--- src/rtl/alu_pkg.sv ---
// Shared ALU opcode and execution-state definitions, used by both the control-unit
// decoder and alu_exec_unit.
package alu_pkg;

  typedef enum logic [3:0] {
    ALU_ADD = 4'd0,
    ALU_SUB = 4'd1,
    ALU_XOR = 4'd2,
    ALU_OR  = 4'd3,
    ALU_AND = 4'd4,
    ALU_SLL = 4'd5,
    ALU_SRL = 4'd6,
    ALU_MUL = 4'd7,
    ALU_DIV = 4'd8,
    ALU_NA  = 4'd15
  } alu_op_e;

  typedef enum logic [1:0] {
    ST_IDLE = 2'd0,
    ST_ITER = 2'd1,
    ST_DONE = 2'd2
  } alu_state_e;

  localparam int unsigned ALU_OP_W = 4;

  function automatic logic is_muldiv(input logic [ALU_OP_W-1:0] op);
    return (op == ALU_MUL) || (op == ALU_DIV);
  endfunction

endpackage

--- src/rtl/alu_muldiv_seq.sv ---
// Iterative unsigned multiplier (shift-add) and restoring divider; one step per clock,
// WIDTH steps per operation. done/result show the final step before it is registered.
module alu_muldiv_seq #(
  parameter int WIDTH = 32
) (
  input  logic             clk,
  input  logic             rst,
  input  logic             start,
  input  logic             is_div,
  input  logic [WIDTH-1:0] opa,
  input  logic [WIDTH-1:0] opb,
  output logic             done,
  output logic [WIDTH-1:0] result
);

  localparam int CW = $clog2(WIDTH) + 1;
  localparam logic [CW-1:0] LAST = CW'(WIDTH - 1);

  logic             busy_r;
  logic             div_r;
  logic [CW-1:0]    cnt_r;
  logic [WIDTH-1:0] a_r;
  logic [WIDTH-1:0] b_r;
  logic [WIDTH:0]   acc_r;
  logic [WIDTH-1:0] a_nx_s;
  logic [WIDTH-1:0] b_nx_s;
  logic [WIDTH:0]   acc_nx_s;
  logic [WIDTH:0]   rem_sh_s;

  // One iteration step; for DIV a_r holds dividend bits shifting out and quotient bits shifting in
  always_comb begin
    rem_sh_s = {acc_r[WIDTH-1:0], a_r[WIDTH-1]};
    a_nx_s   = a_r;
    b_nx_s   = b_r;
    acc_nx_s = acc_r;
    if (div_r) begin
      // divisor 0 never borrows, so the quotient saturates to all ones
      if (rem_sh_s >= {1'b0, b_r}) begin
        acc_nx_s = rem_sh_s - {1'b0, b_r};
        a_nx_s   = {a_r[WIDTH-2:0], 1'b1};
      end else begin
        acc_nx_s = rem_sh_s;
        a_nx_s   = {a_r[WIDTH-2:0], 1'b0};
      end
    end else begin
      if (b_r[0]) begin
        acc_nx_s = acc_r + {1'b0, a_r};
      end else begin
        acc_nx_s = acc_r;
      end
      a_nx_s = {a_r[WIDTH-2:0], 1'b0};
      b_nx_s = {1'b0, b_r[WIDTH-1:1]};
    end
  end

  assign done   = busy_r && (cnt_r == LAST);
  assign result = div_r ? a_nx_s : acc_nx_s[WIDTH-1:0];

  // Operand load on start, then iterate until the last step is taken
  always_ff @(posedge clk or posedge rst) begin
    if (rst) begin
      busy_r <= 1'b0;
      div_r  <= 1'b0;
      cnt_r  <= {CW{1'b0}};
      a_r    <= {WIDTH{1'b0}};
      b_r    <= {WIDTH{1'b0}};
      acc_r  <= {(WIDTH+1){1'b0}};
    end else if (start) begin
      busy_r <= 1'b1;
      div_r  <= is_div;
      cnt_r  <= {CW{1'b0}};
      a_r    <= opa;
      b_r    <= opb;
      acc_r  <= {(WIDTH+1){1'b0}};
    end else if (busy_r) begin
      a_r   <= a_nx_s;
      b_r   <= b_nx_s;
      acc_r <= acc_nx_s;
      if (done) begin
        busy_r <= 1'b0;
        cnt_r  <= {CW{1'b0}};
      end else begin
        cnt_r <= cnt_r + CW'(1);
      end
    end
  end

endmodule

--- src/rtl/alu_exec_unit.sv ---
// Execution-stage ALU: single-cycle ops plus optional iterative MUL/DIV, enabled by
// defining macro ALU_EXEC_MULDIV_EN (otherwise codes 7 and 8 report illegal).
module alu_exec_unit
  import alu_pkg::*;
#(
  parameter int WIDTH = 32
) (
  input  logic             clk,
  input  logic             rst,
  input  logic             start,
  input  logic [3:0]       ALUOp,
  input  logic [WIDTH-1:0] SrcA,
  input  logic [WIDTH-1:0] SrcB,
  output logic             ready,
  output logic             done,
  output logic [WIDTH-1:0] ALUResult,
  output logic             Zero,
  output logic             illegal
);

  localparam int SHW = $clog2(WIDTH);

  alu_state_e       state_r;
  logic             ready_r;
  logic             done_r;
  logic             zero_r;
  logic             illegal_r;
  logic [WIDTH-1:0] result_r;
  logic [WIDTH-1:0] alu_res_s;
  logic             illegal_s;
  logic             muldiv_s;
  logic [SHW-1:0]   shamt_s;

  assign shamt_s = SrcB[SHW-1:0];

  // Single-cycle result and op classification from the live request inputs
  always_comb begin
    alu_res_s = {WIDTH{1'b0}};
    illegal_s = 1'b0;
    muldiv_s  = 1'b0;
    case (alu_op_e'(ALUOp))
      ALU_ADD: alu_res_s = SrcA + SrcB;
      ALU_SUB: alu_res_s = SrcA - SrcB;
      ALU_XOR: alu_res_s = SrcA ^ SrcB;
      ALU_OR:  alu_res_s = SrcA | SrcB;
      ALU_AND: alu_res_s = SrcA & SrcB;
      ALU_SLL: alu_res_s = SrcA << shamt_s;
      ALU_SRL: alu_res_s = SrcA >> shamt_s;
`ifdef ALU_EXEC_MULDIV_EN
      ALU_MUL, ALU_DIV: muldiv_s = is_muldiv(ALUOp);
`endif
      default: illegal_s = 1'b1;
    endcase
  end

`ifdef ALU_EXEC_MULDIV_EN
  logic             md_start_s;
  logic             md_done_s;
  logic [WIDTH-1:0] md_result_s;

  assign md_start_s = (state_r == ST_IDLE) && start && muldiv_s;

  alu_muldiv_seq #(
    .WIDTH (WIDTH)
  ) u_muldiv (
    .clk    (clk),
    .rst    (rst),
    .start  (md_start_s),
    .is_div (ALUOp == ALU_DIV),
    .opa    (SrcA),
    .opb    (SrcB),
    .done   (md_done_s),
    .result (md_result_s)
  );
`endif

  // Control FSM; result flags change only when entering DONE
  always_ff @(posedge clk or posedge rst) begin
    if (rst) begin
      state_r   <= ST_IDLE;
      ready_r   <= 1'b1;
      done_r    <= 1'b0;
      result_r  <= {WIDTH{1'b0}};
      zero_r    <= 1'b1;
      illegal_r <= 1'b0;
    end else begin
      case (state_r)
        ST_IDLE: begin
          done_r <= 1'b0;
          if (start) begin
            ready_r <= 1'b0;
            if (muldiv_s) begin
              state_r <= ST_ITER;
            end else begin
              state_r   <= ST_DONE;
              done_r    <= 1'b1;
              result_r  <= alu_res_s;
              zero_r    <= (alu_res_s == {WIDTH{1'b0}});
              illegal_r <= illegal_s;
            end
          end
        end
`ifdef ALU_EXEC_MULDIV_EN
        ST_ITER: begin
          if (md_done_s) begin
            state_r   <= ST_DONE;
            done_r    <= 1'b1;
            result_r  <= md_result_s;
            zero_r    <= (md_result_s == {WIDTH{1'b0}});
            illegal_r <= 1'b0;
          end
        end
`endif
        ST_DONE: begin
          state_r <= ST_IDLE;
          ready_r <= 1'b1;
          done_r  <= 1'b0;
        end
        default: begin
          state_r <= ST_IDLE;
          ready_r <= 1'b1;
          done_r  <= 1'b0;
        end
      endcase
    end
  end

  assign ready     = ready_r;
  assign done      = done_r;
  assign ALUResult = result_r;
  assign Zero      = zero_r;
  assign illegal   = illegal_r;

endmodule

--- config.mk ---
export PLATFORM = asap7
export DESIGN_NAME = alu_exec_unit
export DESIGN_NICKNAME = d
export VERILOG_FILES = /design/src/rtl/alu_pkg.sv /design/src/rtl/alu_muldiv_seq.sv /design/src/rtl/alu_exec_unit.sv
export SDC_FILE = /design/constraint.sdc
export NUM_CORES = 1
export LEC_CHECK = 0
export BUFFER_PORTS_ARGS = -buffer_cell BUFx2_ASAP7_75t_R
export CORE_MARGIN = 1.5
export CORE_UTILIZATION = 56
export CORNER = WC
export DETAILED_ROUTE_END_ITERATION = 16
export GPL_TIMING_DRIVEN = 0
export PLACE_DENSITY = 0.83
export SYNTH_ARGS = -nofsm -noshare
export SYNTH_HDL_FRONTEND = slang
export SYNTH_SLANG_ARGS = --single-unit
export TNS_END_PERCENT = 50
--- constraint.sdc ---
# times in ps, capacitances in fF
create_clock -name clk -period 960 [get_ports clk]
set_input_delay 96 -clock clk [delete_from_list [all_inputs] [get_ports clk]]
set_output_delay 96 -clock clk [all_outputs]
set_load 1 [all_outputs]
--- asap7_excerpts/config.mk ---
# Excerpt of asap7/config.mk
# A value set with ?= is a default, which the design's own settings replace.
export DONT_USE_CELLS          = *x1p*_ASAP7* *xp*_ASAP7*
export DONT_USE_CELLS          += SDF* ICG*
export IO_PLACER_H             ?= M4
export IO_PLACER_V             ?= M5
export PLACE_DENSITY ?= 0.60
export MIN_ROUTING_LAYER       ?= M2
export MIN_CLK_ROUTING_LAYER   ?= M4
export MAX_ROUTING_LAYER       ?= M7
--- asap7_excerpts/tech.lef ---
# Excerpt of asap7/lef/asap7_tech_1x_201209.lef
LAYER M2
  TYPE ROUTING ;
  DIRECTION HORIZONTAL ;
  WIDTH 0.018 ;
  PITCH 0.045 0.036 ;
END M2
LAYER M3
  TYPE ROUTING ;
  DIRECTION VERTICAL ;
  PITCH 0.036 ;
  WIDTH 0.018 ;
END M3
LAYER M4
  TYPE ROUTING ;
  DIRECTION HORIZONTAL ;
  PITCH 0.048 ;
  WIDTH 0.024 ;
END M4
LAYER M5
  TYPE ROUTING ;
  DIRECTION VERTICAL ;
  PITCH 0.048 ;
  WIDTH 0.024 ;
END M5
LAYER M6
  TYPE ROUTING ;
  DIRECTION HORIZONTAL ;
  PITCH 0.064 ;
  WIDTH 0.032 ;
END M6
LAYER M7
  TYPE ROUTING ;
  DIRECTION VERTICAL ;
  PITCH 0.064 ;
  WIDTH 0.032 ;
  TYPE ROUTING ;
  DIRECTION VERTICAL ;
END M7
# Excerpt of asap7/lef/asap7sc7p5t_28_R_1x_220121a.lef
SITE asap7sc7p5t
  CLASS CORE ;
  SIZE 0.054 BY 0.270 ;
END asap7sc7p5t
--- asap7_excerpts/setRC.tcl ---
# Excerpt of asap7/setRC.tcl
# Resistance in kohm and capacitance in fF, per um of wire. Final timing uses extracted values instead.
set_layer_rc -layer M2 -resistance 4.62311E-02 -capacitance 1.84542E-01
set_layer_rc -layer M3 -resistance 3.63251E-02 -capacitance 1.53955E-01
set_layer_rc -layer M4 -resistance 2.03083E-02 -capacitance 1.89434E-01
set_layer_rc -layer M5 -resistance 1.93005E-02 -capacitance 1.71593E-01
set_layer_rc -layer M6 -resistance 1.18619E-02 -capacitance 1.76146E-01
set_layer_rc -layer M7 -resistance 1.25311E-02 -capacitance 1.47030E-01
set_wire_rc -signal -resistance 3.23151E-02 -capacitance 1.73323E-01
set_wire_rc -clock -resistance 5.13971E-02 -capacitance 1.44549E-01
--- asap7_excerpts/cells.lib ---
/* Excerpt of the cell library that the flow read, with its values unchanged. Cells: for some kinds
   of gate, the type with the most total area after synthesis of the first run. It also covers part
   of the worst setup path after layout of the first run. Some of that path's arcs have their delay
   table, with only the index points near the path's slews and loads. Of an arc's conditions, only
   those that set its delay on the path are kept. Units and nominal conditions, the same in each
   file, are given once. Other cells, attributes and tables are omitted. */
/* asap7/lib/NLDM/asap7sc7p5t_AO_RVT_SS_nldm_211120.lib.gz */
library (asap7sc7p5t_AO_RVT_SS_nldm_211120) {
  delay_model : table_lookup;
  capacitive_load_unit (1,ff);
  leakage_power_unit : "1pW";
  time_unit : "1ps";
  voltage_unit : "1V";
  nom_temperature : 100;
  nom_voltage : 0.63;
  operating_conditions (PVT_0P63V_100C) {
    process : 1;
    temperature : 100;
    voltage : 0.63;
  }
  lu_table_template (delay_template_7x7_x1) {
    variable_1 : input_net_transition;
    variable_2 : total_output_net_capacitance;
  }
  cell (AO21x1_ASAP7_75t_R) {
    area : 0.08748;
    leakage_power () {
      value : 1595.57;
    }
    pin (Y) {
      direction : output;
      function : "(A1 * A2) + (B)";
    }
    pin (A1) {
      direction : input;
      capacitance : 0.514506;
      rise_capacitance : 0.514506;
      fall_capacitance : 0.50706;
    }
    pin (A2) {
      direction : input;
      capacitance : 0.528252;
      rise_capacitance : 0.528014;
      fall_capacitance : 0.528252;
    }
    pin (B) {
      direction : input;
      capacitance : 0.529141;
      rise_capacitance : 0.525341;
      fall_capacitance : 0.529141;
    }
  }
  cell (AO32x1_ASAP7_75t_R) {
    area : 0.11664;
    pin (Y) {
      direction : output;
      function : "(A1 * A2 * A3) + (B1 * B2)";
      timing () {
        related_pin : "A1";
        timing_sense : positive_unate;
        timing_type : combinational;
        when : "(A2 * A3 * B1 * !B2)";
        cell_rise (delay_template_7x7_x1) {
          index_1 ("20, 40");
          index_2 ("0.72, 1.44, 2.88");
          values ( \
            "36.8552, 42.7514, 53.0324", \
            "42.9013, 48.8006, 59.0967" \
          );
        }
      }
    }
    pin (A1) {
      direction : input;
      capacitance : 0.466978;
      rise_capacitance : 0.464106;
      fall_capacitance : 0.466978;
    }
    pin (A2) {
      direction : input;
      capacitance : 0.382854;
      rise_capacitance : 0.382854;
      fall_capacitance : 0.380172;
    }
    pin (A3) {
      direction : input;
      capacitance : 0.431154;
      rise_capacitance : 0.431154;
      fall_capacitance : 0.427334;
    }
    pin (B1) {
      direction : input;
      capacitance : 0.415392;
      rise_capacitance : 0.415392;
      fall_capacitance : 0.415157;
    }
    pin (B2) {
      direction : input;
      capacitance : 0.373094;
      rise_capacitance : 0.373094;
      fall_capacitance : 0.368904;
    }
  }
}
/* asap7/lib/NLDM/asap7sc7p5t_INVBUF_RVT_SS_nldm_220122.lib.gz */
library (asap7sc7p5t_INVBUF_RVT_SS_nldm_211120) {
  lu_table_template (delay_template_7x7_x1) {
    variable_1 : input_net_transition;
    variable_2 : total_output_net_capacitance;
  }
  cell (BUFx3_ASAP7_75t_R) {
    area : 0.08748;
    pin (Y) {
      direction : output;
      function : "A";
      timing () {
        related_pin : "A";
        timing_sense : positive_unate;
        timing_type : combinational;
        cell_rise (delay_template_7x7_x1) {
          index_1 ("20, 40, 80");
          index_2 ("1.44, 2.88, 5.76");
          values ( \
            "27.1431, 30.8771, 37.5719", \
            "33.8486, 37.6256, 44.2903", \
            "43.5504, 47.4832, 54.324" \
          );
        }
      }
    }
    pin (A) {
      direction : input;
      capacitance : 0.587707;
      rise_capacitance : 0.587656;
      fall_capacitance : 0.587707;
    }
  }
}
/* asap7/lib/NLDM/asap7sc7p5t_OA_RVT_SS_nldm_211120.lib.gz */
library (asap7sc7p5t_OA_RVT_SS_nldm_211120) {
  lu_table_template (delay_template_7x7_x1) {
    variable_1 : input_net_transition;
    variable_2 : total_output_net_capacitance;
  }
  cell (OA211x2_ASAP7_75t_R) {
    area : 0.11664;
    leakage_power () {
      value : 2244.72;
    }
    pin (Y) {
      direction : output;
      function : "(A1 * B * C) + (A2 * B * C)";
      timing () {
        related_pin : "B";
        timing_sense : positive_unate;
        timing_type : combinational;
        when : "(A1 * !A2 * C)";
        cell_rise (delay_template_7x7_x1) {
          index_1 ("5, 10, 20, 40");
          index_2 ("1.44, 2.88, 5.76");
          values ( \
            "38.8606, 45.3558, 56.3004", \
            "40.259, 46.7814, 57.7156", \
            "42.9015, 49.4173, 60.3467", \
            "48.0849, 54.5806, 65.5004" \
          );
        }
      }
    }
    pin (A1) {
      direction : input;
      capacitance : 0.452518;
      rise_capacitance : 0.450054;
      fall_capacitance : 0.452518;
    }
    pin (A2) {
      direction : input;
      capacitance : 0.481403;
      rise_capacitance : 0.481403;
      fall_capacitance : 0.480953;
    }
    pin (B) {
      direction : input;
      capacitance : 0.364942;
      rise_capacitance : 0.364942;
      fall_capacitance : 0.359935;
    }
    pin (C) {
      direction : input;
      capacitance : 0.375156;
      rise_capacitance : 0.375156;
      fall_capacitance : 0.368269;
    }
  }
}
/* asap7/lib/NLDM/asap7sc7p5t_SEQ_RVT_SS_nldm_220123.lib */
library (asap7sc7p5t_SEQ_RVT_SS_nldm_220123) {
  cell (DFFASRHQNx1_ASAP7_75t_R) {
    area : 0.37908;
    leakage_power () {
      value : 4004.39;
    }
    pin (QN) {
      direction : output;
      function : "IQN";
    }
    pin (CLK) {
      direction : input;
      capacitance : 0.433982;
      rise_capacitance : 0.433982;
      fall_capacitance : 0.433396;
    }
    pin (D) {
      direction : input;
      capacitance : 0.527811;
      rise_capacitance : 0.527811;
      fall_capacitance : 0.521693;
    }
    pin (RESETN) {
      direction : input;
      capacitance : 0.704025;
      rise_capacitance : 0.704025;
      fall_capacitance : 0.701066;
    }
    pin (SETN) {
      direction : input;
      capacitance : 1.02641;
      rise_capacitance : 1.02641;
      fall_capacitance : 1.0259;
    }
    ff (IQN,IQNN) {
      clear : "!SETN";
      clocked_on : "CLK";
      next_state : "!D";
      preset : "!RESETN";
    }
  }
}
/* asap7/lib/NLDM/asap7sc7p5t_SIMPLE_RVT_SS_nldm_211120.lib.gz */
library (asap7sc7p5t_SIMPLE_RVT_SS_nldm_211120) {
  lu_table_template (delay_template_7x7_x1) {
    variable_1 : input_net_transition;
    variable_2 : total_output_net_capacitance;
  }
  cell (FAx1_ASAP7_75t_R) {
    area : 0.20412;
    pin (CON) {
      direction : output;
      function : "(!A * !B) + (!A * !CI) + (!B * !CI)";
    }
    pin (SN) {
      direction : output;
      function : "(A * B * !CI) + (A * !B * CI) + (!A * B * CI) + (!A * !B * !CI)";
      timing () {
        related_pin : "CON";
        timing_sense : negative_unate;
        timing_type : combinational_rise;
        when : "(!A * !B * CI)";
        cell_rise (delay_template_7x7_x1) {
          index_1 ("40, 80");
          index_2 ("0.72, 1.44");
          values ( \
            "27.8997, 35.5538", \
            "36.1527, 46.5945" \
          );
        }
      }
    }
    pin (A) {
      direction : input;
      capacitance : 1.68142;
      rise_capacitance : 1.68142;
      fall_capacitance : 1.67812;
    }
    pin (B) {
      direction : input;
      capacitance : 1.83977;
      rise_capacitance : 1.83875;
      fall_capacitance : 1.83977;
    }
    pin (CI) {
      direction : input;
      capacitance : 1.3961;
      rise_capacitance : 1.3915;
      fall_capacitance : 1.3961;
    }
  }
  cell (OR4x1_ASAP7_75t_R) {
    area : 0.10206;
    pin (Y) {
      direction : output;
      function : "(A) + (B) + (C) + (D)";
      timing () {
        related_pin : "A";
        timing_sense : positive_unate;
        timing_type : combinational;
        cell_fall (delay_template_7x7_x1) {
          index_1 ("10, 20, 40");
          index_2 ("0.72, 1.44, 2.88");
          values ( \
            "50.6596, 56.9817, 67.0799", \
            "52.3696, 58.6737, 68.78", \
            "57.2389, 63.5329, 73.6193" \
          );
        }
      }
    }
    pin (A) {
      direction : input;
      capacitance : 0.553988;
      rise_capacitance : 0.553988;
      fall_capacitance : 0.55117;
    }
    pin (B) {
      direction : input;
      capacitance : 0.50988;
      rise_capacitance : 0.503481;
      fall_capacitance : 0.50988;
    }
    pin (C) {
      direction : input;
      capacitance : 0.505853;
      rise_capacitance : 0.497947;
      fall_capacitance : 0.505853;
    }
    pin (D) {
      direction : input;
      capacitance : 0.524946;
      rise_capacitance : 0.515291;
      fall_capacitance : 0.524946;
    }
  }
}
* Word level (Yosys, flattened, before mapping) *
Index checks and enable logic that the tools add are counted.

word-level totals
  input port bits = 71
  register bits = 38
  output and inout port bits = 36
  word-level logic and storage cells = 33

operators by class
  equality and inequality tests = 7
  mux-type cells = 8
  add/subtract/negate cells = 2
  bitwise gates (word level) = 3
  reductions and logical operators = 5
  shifts and indexed selects = 2

operators by type and width
  kind                count
  $pmux 32 s7         1
  $add 32x32->32      1
  $and 32x32->32      1
  $logic_not 32->1    1
  $or 32x32->32       1
  $shl 32x5->32       1
  $shr 32x5->32       1
  $sub 32x32->32      1
  $xor 32x32->32      1
  $eq 4x3->1 const B  3
  $eq 4x2->1 const B  2
  $reduce_or 7->1     1
  $mux 1              5
  $eq 4x1->1 const B  1
  $logic_not 4->1     1
  $mux 2              2
  $logic_not 2->1     1
  $ne 2x2->1 const B  1
  $reduce_and 2->1    1

* Logic depth before layout (Yosys ltp) *
Gate-level depths: netlist of the first run.

  depth in word-level cells = 3
  mapped depth = 22
  depth with buffers taken out = 17

* Worst setup path before layout of the first run *
OpenSTA, ideal clock, no wires.

  path type = in2reg
  start point = input SrcB[0]
  end point = register zero_r (netlist: Zero)
  cell stages on the path = 22
  arrival time = 1056.9 ps
  library setup time = 33.0 ps
  slack = -129.9 ps
  path buffers = 7
  required time = 927.0 ps
  path through = BUFx2 -> BUFx2 -> BUFx2 -> BUFx2 -> BUFx2 -> BUFx2 -> AND2x2 -> XNOR2x2 -> FAx1 -> INVx1 -> AO32x1 -> NOR3x1 -> OA211x2 -> OA211x2 -> NAND2x1 -> OR4x1 -> OR5x1 -> NOR3x1 -> AND5x1 -> AND4x1 -> AO32x1 -> BUFx3

between the ends
  cells in the longest elaborated chain, start to end = 3
  elaborated cells between the ends (all ways) = 9
  classes of those cells = add/sub (2); shift (2); mux (1); bitwise (3); reduce/logical (1)

ends and longest elaborated chain
  element                                       RTL line             RTL
  from (decl)                                   alu_exec_unit.sv:13  input logic [WIDTH-1:0] SrcB,
  $sub 32x32->32, or another cell as far along  alu_exec_unit.sv:43  ALU_SUB: alu_res_s = SrcA - SrcB;
  $pmux 32 s7 *                                 alu_exec_unit.sv:41  case (alu_op_e'(ALUOp))
  $logic_not 32->1 *                            alu_exec_unit.sv:98  zero_r <= (alu_res_s == {WIDTH{1'b0}});
  to (signal assigned)                          alu_exec_unit.sv:98
  to (decl)                                     alu_exec_unit.sv:26  logic zero_r;

Mark *: on every way between the ends. The rest lies on a longest branch, timed or not.
A chain may end at the register's enable or synchronous reset.

* Final worst setup path of the first run *
  start point = input ALUOp[2]
  end point = register zero_r (netlist: Zero)

between the ends
  cells in the longest elaborated chain, start to end = 3
  elaborated cells between the ends (all ways) = 9
  classes of those cells = eq/ne (6); mux (1); reduce/logical (2)

ends and longest elaborated chain
  element                                   RTL line             RTL
  from (decl)                               alu_exec_unit.sv:11  input logic [3:0] ALUOp,
  $eq 4x3->1, or another cell as far along  alu_exec_unit.sv:41
  $pmux 32 s7 *                             alu_exec_unit.sv:41
  $logic_not 32->1 *                        alu_exec_unit.sv:98

Marks and branches as above.

* Cells and area after synthesis of the first run, for the excerpt's cell types *
cells by type
  cell              count  area of all instances (um^2)
  OA211x2           134    15.630
  AO21x1            171    14.959
  DFFASRHQNx1       37     14.026
  OR4x1             34     3.470
  AO32x1            18     2.100
  BUFx3             7      0.612
  FAx1              1      0.204
  other types (40)  1146   115.226
  all cells         1548   166.227

* Worst setup path after layout of the first run, arc by arc *
Loads are pin plus wire capacitance. Wire resistance can move a delay away from a plain table lookup.

launch
  path type = in2reg
  input arrival = 96.0 ps

arc by arc
  cell     timing arc  edge in and out  input wire delay (ps)  input slew (ps)  fanout  load capacitance (fF)  arc delay (ps)
  BUFx2    A->Y        fall->fall       0.0                    0.1              5       4.15                   34.0
  OR2x2    B->Y        fall->fall       0.3                    29.0             1       1.16                   40.6
  BUFx6f   A->Y        fall->fall       0.1                    16.0             10      10.74                  34.3
  OR3x2    C->Y        fall->fall       1.3                    28.1             5       4.44                   70.5
  BUFx6f   A->Y        fall->fall       0.7                    40.5             3       3.45                   36.4
  BUFx12f  A->Y        fall->fall       0.2                    13.9             10      8.29                   27.9
  AND2x4   B->Y        fall->fall       0.7                    15.9             1       0.98                   27.9
  XNOR2x2  A->Y        fall->rise       0.1                    10.6             1       1.81                   46.3
  FAx1     A->CON      rise->fall       0.2                    23.0             2       1.43                   32.5
  FAx1     CON->SN     fall->rise       0.0                    49.4             1       0.64                   28.9
  INVx1    A->Y        rise->fall       0.0                    54.1             1       0.52                   18.4
  AO32x1   B1->Y       fall->fall       0.0                    18.4             1       1.83                   53.4
  NOR3x1   B->Y        fall->rise       0.3                    30.4             1       0.90                   23.9
  OA211x2  B->Y        rise->rise       0.1                    33.4             1       0.63                   42.7
  OA211x2  B->Y        rise->rise       0.0                    18.1             2       3.24                   50.1
  NAND2x1  B->Y        rise->fall       0.6                    36.3             1       0.62                   16.3
  OR4x1    A->Y        fall->fall       0.0                    17.0             1       0.59                   50.8
  OR5x1    A->Y        fall->fall       0.0                    20.8             1       1.87                   71.3
  NOR3x1   A->Y        fall->rise       0.3                    39.4             1       0.80                   21.8
  AND5x1   A->Y        rise->rise       0.1                    29.8             1       0.90                   58.3
  AND4x1   A->Y        rise->rise       0.1                    27.7             1       0.58                   43.5
  AO32x1   A1->Y       rise->rise       0.1                    20.6             1       0.70                   36.9
  BUFx3    A->Y        rise->rise       0.1                    22.5             1       0.72                   26.1

end of the path
  arrival time = 994.0 ps
  required time = 1010.2 ps
  slack = 16.2 ps

==> flow_metrics.py, run 1 <==
metrics = {
    "global_routing": {
        "grt_pass1_wl_um": 8450,
        "overflow": 0,
        "grt_pass1_vias": 14796,
        "grt_use_total_pct": 16.5,
        "grt_start_max_net_pins": 23,
    },
    "power_and_ir_drop": {
        "pwr-share-comb_pct": 73.7,
        "p_sw_uw": 111,
        "p_leak_nw": 1950,
        "vdd_drop_max_v": 0.000673,
        "powerDensity_nw_per_um2": 1400,
        "p_int_uw": 138,
        "switching_share_pct": 44.3,
        "pwr-share-seq_pct": 15.9,
        "pwr-share-clk_pct": 10.4,
    },
    "routing": {
        "wire_per_inst_um": 3.29,
        "first_pass_iters": 4,
        "wirelength_um": 5910,
        "drt-initial-drc-count": 630,
        "drcViolationCount": 0,
        "num_vias": 17450,
        "drt.antenna.violating_nets": 0,
        "routed_via_density": 9.72,
    },
    "critical_path": {
        "reg2reg_slack_ps": 346,
        "regToRegEndpoint": "Zero",
        "rr_worst_depth": 12,
        "slowest_stage": "OR5x1",
        "startpoint": "ALUOp[2]",
        "crit_chain": "BUFx2 -> OR2x2 -> BUFx6f -> OR3x2 -> BUFx6f -> BUFx12f -> AND2x4 -> XNOR2x2 -> FAx1 -> INVx1 -> AO32x1 -> NOR3x1 -> OA211x2 -> OA211x2 -> NAND2x1 -> OR4x1 -> OR5x1 -> NOR3x1 -> AND5x1 -> AND4x1 -> AO32x1 -> BUFx3",
        "worst-setup-path-type": "in -> reg",
        "timing.critical_path.to_type": "flip-flop",
        "slowest_delay_ps": 71,
        "worstPathMaxFanout": 10,
        "cp.required_ps": 1010,
        "crit_end": "Zero",
        "start_kind": "primary input",
        "critPathArrivalTime_ps": 994,
        "timing.rr.start": "state_r[1]",
    },
    "sta": {
        "hold_violations": 0,
        "fin_crit_sh_pct": 98.3,
        "fmax_mhz": 1060,
        "finClkSkew_ps": 4.86,
        "finalHoldWorstSlack_ps": 27.1,
        "period_minus_slack_ps": 944,
        "slew_violations": 0,
        "tns_ps": 0,
        "setup_violations": 0,
        "slew_headroom_pct": 54.5,
        "worstMarginPinSlew_ps": 145,
        "rsz0062_at_grt": "no",
    },
    "synth": {
        "synth_warnings": 1,
        "syn_avg_cell_area_um2": 0.107,
        "synth_seq_cells": 37,
        "ys.flop_type": "DFFASRHQNx1",
        "synth_most_common_cell": "AO21x1",
        "synth_top_area_share_pct": 9.40,
        "ys_types": 47,
        "netlist_top_cells_count": "171 x AO21x1, 134 x OA211x2, 133 x BUFx2, 133 x NAND2x1, 114 x OA21x2",
        "synthArstFlopShare_pct": 100,
        "syn_inst": 1548,
        "synth.area.top_cells": "OA211x2 9.4%, AO21x1 9.0%, DFFASRHQNx1 8.4%",
        "synth_top_area_cell": "OA211x2",
        "synth_area_um2": 166,
        "ys_seq_area_share_pct": 8.44,
    },
    "floorplan": {
        "die_y_um": 20.2,
        "rows": 63,
        "die_area_um2": 409,
        "ios": 107,
        "core-area_um2": 292,
        "fp.dieW_um": 20.2,
        "initial_core_util_pct": 56.9,
    },
    "clocking": {
        "numClockSinks": 37,
        "path_clk_slew_ps": 32,
        "insertion_delay_ps": 80,
        "clock_tree.buffer_depth": 2,
        "numCtsBuffers": 5,
        "root_buffer": "BUFx4",
        "cts_tree": "done",
        "cts.htree.levels": 2,
    },
    "cells_and_area": {
        "syn_to_final_growth_pct": 7.68,
        "fin_area_um2": 179,
        "layout-drive-gt1-share_pct": 47.2,
        "n_fill_cell": 1632,
        "diodes": 0,
        "fin_nets": 1741,
        "finalNonFillerCells": 1796,
        "fin_util_pct": 61.3,
    },
    "run": {
        "cap_viol_max_count": 0,
    },
    "status": {
        "outcome": "complete, no violations",
    },
    "placement": {
        "routabilityCongestion": 0.724,
        "hpwl_um": 4830,
        "numPortBuffers": 73,
        "dp_cells": 1784,
        "place_area_um2": 178,
    },
    "min_path": {
        "worstHoldPathType": "in -> reg",
    },
}
[power by group through the flow]
stage	Combinational [mW]	Clock [mW]	Sequential [mW]
global placement	0.177	0	0.0405
detailed placement	0.179	0	0.0406
CTS	0.180	0.0263	0.0399
finish	0.185	0.0261	0.0399
floorplan	0.144	0	0.0402
global route	0.188	0.0274	0.0401
[flip-flops by register name, summed over array words and instances (netlist names)]
signal,flops
ready,1
Zero,1
ALUResult,32
done,1
illegal,1
state_r,1
[routing by layer]
layer | routed length, µm | global-route usage, %
M4 | 1260 | 7.52
M5 | 393 | 6.04
M2 | 1560 | 33.9
M7 | 0 | 0
M3 | 2670 | 32.9
M6 | 23 | 0
[through the flow]
stage / power, mW / setup slack [ps]
finish: 0.251 / 16.2
global route: 0.256 / 2.72
CTS: 0.246 / 1.62
detailed placement: 0.219 / -185
global placement: 0.217 / -177
floorplan: 0.184 / -13.0
[cells in the final DEF (no fill, tap or decap), drive strengths merged, types with 4 or more instances in the layout]
cell type	synthesis	routed
OA21	114	114
AO221	17	17
AO222	4	4
AND2	102	102
AO211	7	7
AO22	4	4
OA33	12	12
OAI22	4	4
XNOR2	68	68
OA22	8	8
AOI21	27	27
OR4	34	34
NOR2	60	60
AOI211	16	16
AO31	6	6
OA31	13	13
OA222	16	16
AND5	9	9
OAI21	33	33
XOR2	8	8
AO32	18	18
OR2	45	45
INV	109	110
AO21	171	171
TIEHI	1	37
OR5	12	12
OR3	66	66
DFFASRHQN	37	37
AND3	54	54
NOR3	7	7
BUF	146	231
MAJ	19	19
OA211	134	134
AND4	25	25
NAND2	133	133
[layout make-up]
class	count	area, µm²	share of cell area (%)
Multi-Input combinational cell	1255	136	76.1
Tap cell	126	3.67	2.05
Inverter	109	4.78	2.67
Clock buffer	7	0.919	0.513
Tie cell	37	1.62	0.904
Buffer	143	11.4	6.38
Timing Repair Buffer	81	6.18	3.45
Sequential cell	37	14.0	7.84
Clock inverter	1	0.0875	0.0489
[worst min-delay path by stage]
| stage | startpoint | endpoint | cells past startpoint |
|---|---|---|---|
| 2_1_floorplan | ready | ready | 1 |
| 3_3_place_gp | ready | ready | 1 |
| 3_5_place_dp | ready | ready | 1 |
| 4_1_cts | start | ready | 2 |
| 5_1_grt | start | ready | 2 |
| 6_report | start | ready | 2 |
[cells by family (layout without fill, tap and decap cells)]
group	Yosys count	count (layout)	share of synthesized area (%)
other	1	37	0.0263
AND/OR/NAND/NOR	549	549	30.2
flip-flops	37	37	8.44
adder cells (fa/ha/maj)	20	20	1.62
AO/OA/AOI/OAI	610	610	42.8
XOR/XNOR	76	76	7.36
buffers and inverters	255	341	9.58
[critical path, delay by kind of cell]
kind            cells  cell delay (ps)
simple gates       10              425
xor+xnor            1               46
compound gates      4              183
fa+ha+maj           1               61
buf+inv             6              177
[what timing repair did]
item | in CTS | in global routing
endpoints found under the setup margin | 4 | 1
gates resized for setup | 3 | 2
pin swaps | 3 | 4
setup buffers | 3 | 4
cloned | 0 | 0
hold buffers | 0 | 0
No activity file was read; power rests on OpenSTA's default activity.
==> run 2, diff against run 1 <==
--- a/config.mk
+++ b/config.mk
@@ -12,6 +12,7 @@
 export DETAILED_ROUTE_END_ITERATION = 16
 export GPL_TIMING_DRIVEN = 0
 export PLACE_DENSITY = 0.83
+export REMOVE_ABC_BUFFERS = 1
 export SYNTH_ARGS = -nofsm -noshare
 export SYNTH_HDL_FRONTEND = slang
 export SYNTH_SLANG_ARGS = --single-unit
==> run 2 against run 1 <==
  * Sequential share of layout area increased by 0.10 points
  * Combinational power shrank 2%
  * Sequential power about the same
  * Flip-flop and latch count unchanged
  * Fmax decreased by 0.57%
  * Largest cell class unchanged
  * Via count decreased by 6.4%
==> flow_metrics.py, run 2 (same netlist as run 1, synthesis figures left out) <==
metrics = {
    "sta": {
        "hold_violations": 0,
        "slew_violations": 0,
        "period_minus_slack_ps": 949,
        "fmax_mhz": 1050,
        "finClkSkew_ps": 5.94,
        "worstMarginPinSlew_ps": 271,
        "fin_crit_sh_pct": 98.9,
        "setup_violations": 0,
        "rsz0062_at_grt": "no",
        "slew_headroom_pct": 15.3,
    },
    "clocking": {
        "cts.htree.levels": 2,
        "numCtsBuffers": 5,
        "numClockSinks": 37,
        "clock_tree.buffer_depth": 2,
        "insertion_delay_ps": 81,
        "cts_tree": "done",
        "root_buffer": "BUFx4",
        "path_clk_slew_ps": 35,
        "cts_hold_buf": 0,
    },
    "power_and_ir_drop": {
        "pwr-share-seq_pct": 16.1,
        "p_int_uw": 138,
        "pwr-share-clk_pct": 10.7,
        "power_uw": 247,
        "pwr-share-comb_pct": 73.3,
        "p_leak_nw": 1960,
        "p_sw_uw": 107,
        "switching_share_pct": 43.2,
        "powerDensity_nw_per_um2": 1400,
        "vdd_drop_max_v": 0.000725,
    },
    "floorplan": {
        "initial_core_util_pct": 56.9,
        "die_area_um2": 409,
        "core-area_um2": 292,
        "ios": 107,
        "fp.dieW_um": 20.2,
        "die_y_um": 20.2,
        "rows": 63,
    },
    "cells_and_area": {
        "syn_to_final_growth_pct": 6.28,
        "layout-drive-gt1-share_pct": 45.1,
        "largest_register_ffs": 32,
        "fin_area_um2": 177,
        "fin_nets": 1659,
        "diodes": 0,
        "mostFrequentLayoutCells": "171 x AO21x1, 134 x OA211x2, 133 x NAND2x1",
        "layout_commonest_cell": "AO21x1",
        "n_fill_cell": 1653,
        "finalNonFillerCells": 1714,
    },
    "status": {
        "outcome": "complete, no violations",
    },
    "global_routing": {
        "grt_pass1_wl_um": 7530,
        "grt_use_total_pct": 14.4,
        "overflow": 0,
        "grt_pass1_vias": 13821,
        "grt_start_max_net_pins": 58,
    },
    "critical_path": {
        "cp.required_ps": 1012,
        "worst-setup-path-type": "in -> reg",
        "timing.critical_path.to_type": "flip-flop",
        "critPathArrivalTime_ps": 1001,
        "start_kind": "primary input",
        "worstPathMaxFanout": 14,
    },
    "routing": {
        "drcViolationCount": 0,
        "first_pass_iters": 5,
        "drt.antenna.violating_nets": 0,
        "routed_via_density": 9.53,
        "wire_per_inst_um": 3.04,
        "wirelength_um": 5210,
        "num_vias": 16337,
        "drt-initial-drc-count": 555,
    },
    "placement": {
        "numPortBuffers": 106,
        "dp_cells": 1701,
        "hpwl_um": 4100,
        "place_area_um2": 175,
        "routabilityCongestion": 0.664,
    },
    "min_path": {
        "worstHoldPathType": "in -> reg",
    },
    "run": {
        "cap_viol_max_count": 0,
    },
}
## run 2: changes by cell type in the layout (fill, tap and decap cells not counted), moves of 2 or more
| cell | change |
|---|---|
| INVx2 | +5 |
| BUFx3 | -7 |
| OR3x2 | +2 |
| BUFx16f | +2 |
| BUFx12 | +2 |
| INVx1 | -6 |
| BUFx6f | +10 |
| BUFx12f | +5 |
| BUFx10 | +2 |
| BUFx2 | -100 |
| BUFx24 | +2 |
## run 2: routing by layer
layer | track usage (%) | vias up | routed length [µm]
M7 | 0.235 | - | 7
M6 | 0.0756 | 4 | 12
M5 | 4.09 | 17 | 250
M4 | 5.39 | 271 | 1050
M3 | 29.1 | 1896 | 2440
M2 | 31.3 | 8415 | 1460
M1 | - | 5734 | -
## run 2: timing repair
item                                    CTS  global route
pin swaps                                 2             0
endpoints found under the setup margin    8             1
setup buffers                             1             0
gates cloned                              2             0
resized for setup                         5             6
## run 2: final cells by class
class / instances / area (µm²) / area share (%)
clock buffers: 7 / 0.919 / 0.520
repair buffers: 140 / 14.9 / 8.41
clock inverters: 1 / 0.0875 / 0.0495
tie cells: 37 / 1.62 / 0.916
inverters: 109 / 4.88 / 2.76
flip-flops and latches: 37 / 14.0 / 7.94
multi-input cells: 1257 / 137 / 77.3
well taps: 126 / 3.67 / 2.08
## run 2: stage by stage
| stage | utilization [%] | hold WS, ps | setup slack [ps] | TNS, ps |
|---|---|---|---|---|
| 6_report | 60.5 | 26.4 | 10.8 | 0 |
| 5_1_grt | 60.5 | 20.7 | 3.22 | 0 |
| 4_1_cts | 60.3 | 24.5 | 0.578 | 0 |
| 2_1_floorplan | - | 79.5 | -40.9 | -40.9 |
| 3_5_place_dp | 59.8 | 84.6 | -197 | -1471 |
| 3_3_place_gp | 57.5 | 82.1 | -421 | -9382 |
## run 2: path summary, 6_finish.rpt
path / start / to / slack [ps] / depth (start not counted)
max: ALUOp[2] / Zero / 11 / 18
min: start / ready / 26 / 2
max reg2reg: state_r[1] / Zero / 261 / 13
min reg2reg: ready / ready / 83 / 1
max in group asynchronous: rst / Zero / 810 / 3
min in group asynchronous: rst / ALUResult[2] / 38 / 2
## run 2: critical path: stages
cell	delay [ps]
BUFx2	50
OR2x6	71
OR3x4	99
AND2x2	44
XNOR2x2	46
FAx1	68
INVx1	21
AO32x1	52
NOR3x1	26
OA211x2	41
OA211x2	46
NAND2x1	19
OR4x1	59
OR5x1	83
NOR3x1	24
AND5x1	67
AND4x1	46
AO32x1	36
## run 2: power groups by stage
stage | clock network, mW | logic (mW) | registers [mW]
floorplan | 0 | 0.129 | 0.0402
global placement | 0 | 0.172 | 0.0405
detailed placement | 0 | 0.176 | 0.0406
CTS | 0.0266 | 0.177 | 0.0398
global route | 0.0278 | 0.186 | 0.0400
finish | 0.0263 | 0.181 | 0.0398
==> run 3, diff against run 2 <==
==> constraint.sdc (replaced) <==
# times in ps, capacitances in fF
create_clock -name clk -period 960 [get_ports clk]
set_input_delay 192 -clock clk [delete_from_list [all_inputs] [get_ports clk]]
set_output_delay 192 -clock clk [all_outputs]
set_load 1 [all_outputs]
==> run 3 against run 2 <==
  * Critical path type unchanged
  * Hold slack better by 57 ps
  * Critical endpoint unchanged
  * Count of clock-buffer cells in the layout unchanged
  * Flip-flop and latch count unchanged
==> flow_metrics.py, run 3 (same netlist as run 1, synthesis figures left out) <==
metrics = {
    "critical_path": {
        "cp.depth": 18,
        "slowest_delay_ps": 75,
        "worstPathMaxFanout": 14,
        "worst-setup-path-type": "in -> reg",
        "crit_family": "simple AND/OR/NAND/NOR gates",
        "cp.required_ps": 1013,
        "critPathArrivalTime_ps": 1007,
        "rr_worst_depth": 13,
        "slowest_stage": "OR3x4",
        "start_kind": "primary input",
        "timing.critical_path.to_type": "flip-flop",
        "crit_chain": "BUFx4f -> OR2x6 -> OR3x4 -> AND2x2 -> XNOR2x2 -> FAx1 -> INVx1 -> AO32x1 -> NOR3x1 -> OA211x2 -> OA211x2 -> NAND2x1 -> OR4x1 -> OR5x1 -> NOR3x1 -> AND5x1 -> AND4x1 -> AO32x1",
        "worst-path-buf-inv": 2,
    },
    "clocking": {
        "path_clk_slew_ps": 35,
        "clock_tree.buffer_depth": 2,
        "numCtsBuffers": 5,
        "numClockSinks": 37,
        "root_buffer": "BUFx4",
        "cts_tree": "done",
        "insertion_delay_ps": 80,
        "cts.htree.levels": 2,
        "cts_hold_buf": 0,
    },
    "cells_and_area": {
        "fin_area_um2": 179,
        "seq_area_um2": 14.0,
        "largest_register_ffs": 32,
        "layout_commonest_cell": "AO21x1",
        "layout-drive-gt1-share_pct": 46.3,
        "syn_to_final_growth_pct": 7.73,
        "n_fill_cell": 1644,
        "multiInputGateArea_um2": 137,
        "fin_nets": 1679,
        "diodes": 0,
        "mostFrequentLayoutCells": "171 x AO21x1, 134 x OA211x2, 133 x NAND2x1",
    },
    "placement": {
        "routabilityCongestion": 0.664,
        "numPortBuffers": 106,
        "hpwl_um": 4100,
        "place_area_um2": 175,
    },
    "power_and_ir_drop": {
        "power_uw": 249,
        "vdd_drop_max_v": 0.000725,
        "powerDensity_nw_per_um2": 1390,
        "p_leak_nw": 2010,
    },
    "routing": {
        "first_pass_iters": 4,
        "num_vias": 16620,
        "drt.antenna.violating_nets": 0,
        "drt-m2-wl_um": 1480,
        "wire_per_inst_um": 3.05,
        "wl_m4_um": 1040,
        "wirelength_um": 5280,
        "drcViolationCount": 0,
        "m3WireLength_um": 2510,
        "drt-initial-drc-count": 618,
        "routed_via_density": 9.58,
    },
    "sta": {
        "tns_ps": 0,
        "setup_violations": 0,
        "finalHoldWorstSlack_ps": 83.4,
        "slew_violations": 0,
        "fin_crit_sh_pct": 99.4,
        "fmax_mhz": 1050,
        "finClkSkew_ps": 5.71,
        "slew_headroom_pct": 14.6,
        "period_minus_slack_ps": 954,
        "worstMarginPinSlew_ps": 273,
        "hold_violations": 0,
    },
    "run": {
        "cap_viol_max_count": 0,
    },
    "floorplan": {
        "ios": 107,
        "core-area_um2": 292,
        "die_area_um2": 409,
        "initial_core_util_pct": 56.9,
        "die_y_um": 20.2,
        "fp.dieW_um": 20.2,
        "rows": 63,
    },
    "status": {
        "outcome": "complete, no violations",
    },
    "global_routing": {
        "grt_start_max_net_pins": 58,
        "grt_use_total_pct": 14.6,
        "grt_pass1_wl_um": 7610,
        "grt_pass1_vias": 13872,
        "overflow": 0,
    },
    "min_path": {
        "worstHoldPathType": "reg -> reg",
        "min_delay_path_depth": 1,
    },
}
run 3: path summary, 6_finish.rpt:
path                       startpoint      endpoint  slack, ps
max in group asynchronous         rst          Zero        715
min in group asynchronous         rst  ALUResult[2]        134
min reg2reg                     ready         ready         83
min                             ready         ready         83
max reg2reg                state_r[1]          Zero        280
max                          ALUOp[2]          Zero          6
run 3: final cells by class:
type / instances / area share [%]
Clock inverter: 1 / 0.0489
Timing Repair Buffer: 160 / 9.44
Tap cell: 126 / 2.05
Clock buffer: 7 / 0.513
Sequential cell: 37 / 7.83
Multi-Input combinational cell: 1257 / 76.5
Inverter: 109 / 2.74
Tie cell: 37 / 0.904
run 3: where the power goes:
part	switching [mW]	internal, mW
clock	0.0118	0.0146
combinational	0.0930	0.0879
sequential	0.00275	0.0369
total	0.108	0.139
run 3: routing by layer:
| metal | vias to the layer above | part of all wire, % | global-route usage [%] |
|---|---|---|---|
| M1 | 5773 | - | - |
| M2 | 8541 | 28 | 31.4 |
| M3 | 2006 | 47 | 29.6 |
| M4 | 284 | 20 | 5.78 |
| M5 | 14 | 4.6 | 3.73 |
| M6 | 2 | 0.32 | 0.0756 |
| M7 | - | 0.057 | 0.235 |
run 3: per-stage QoR:
stage          instances  util (%)  setup slack [ps]
3_5_place_dp        1701      59.8              -293
4_1_cts             1728      61.1             0.839
3_3_place_gp        1670      57.5              -517
2_1_floorplan       1438         -              -137
6_report            1734      61.3              6.12
5_1_grt             1734      61.3             -2.01
run 3: repair_timing:
action,CTS,global route
pin swaps,9,5
resized for setup,24,6
setup endpoints to repair,21,1
cloned,2,1
setup buffers,17,3
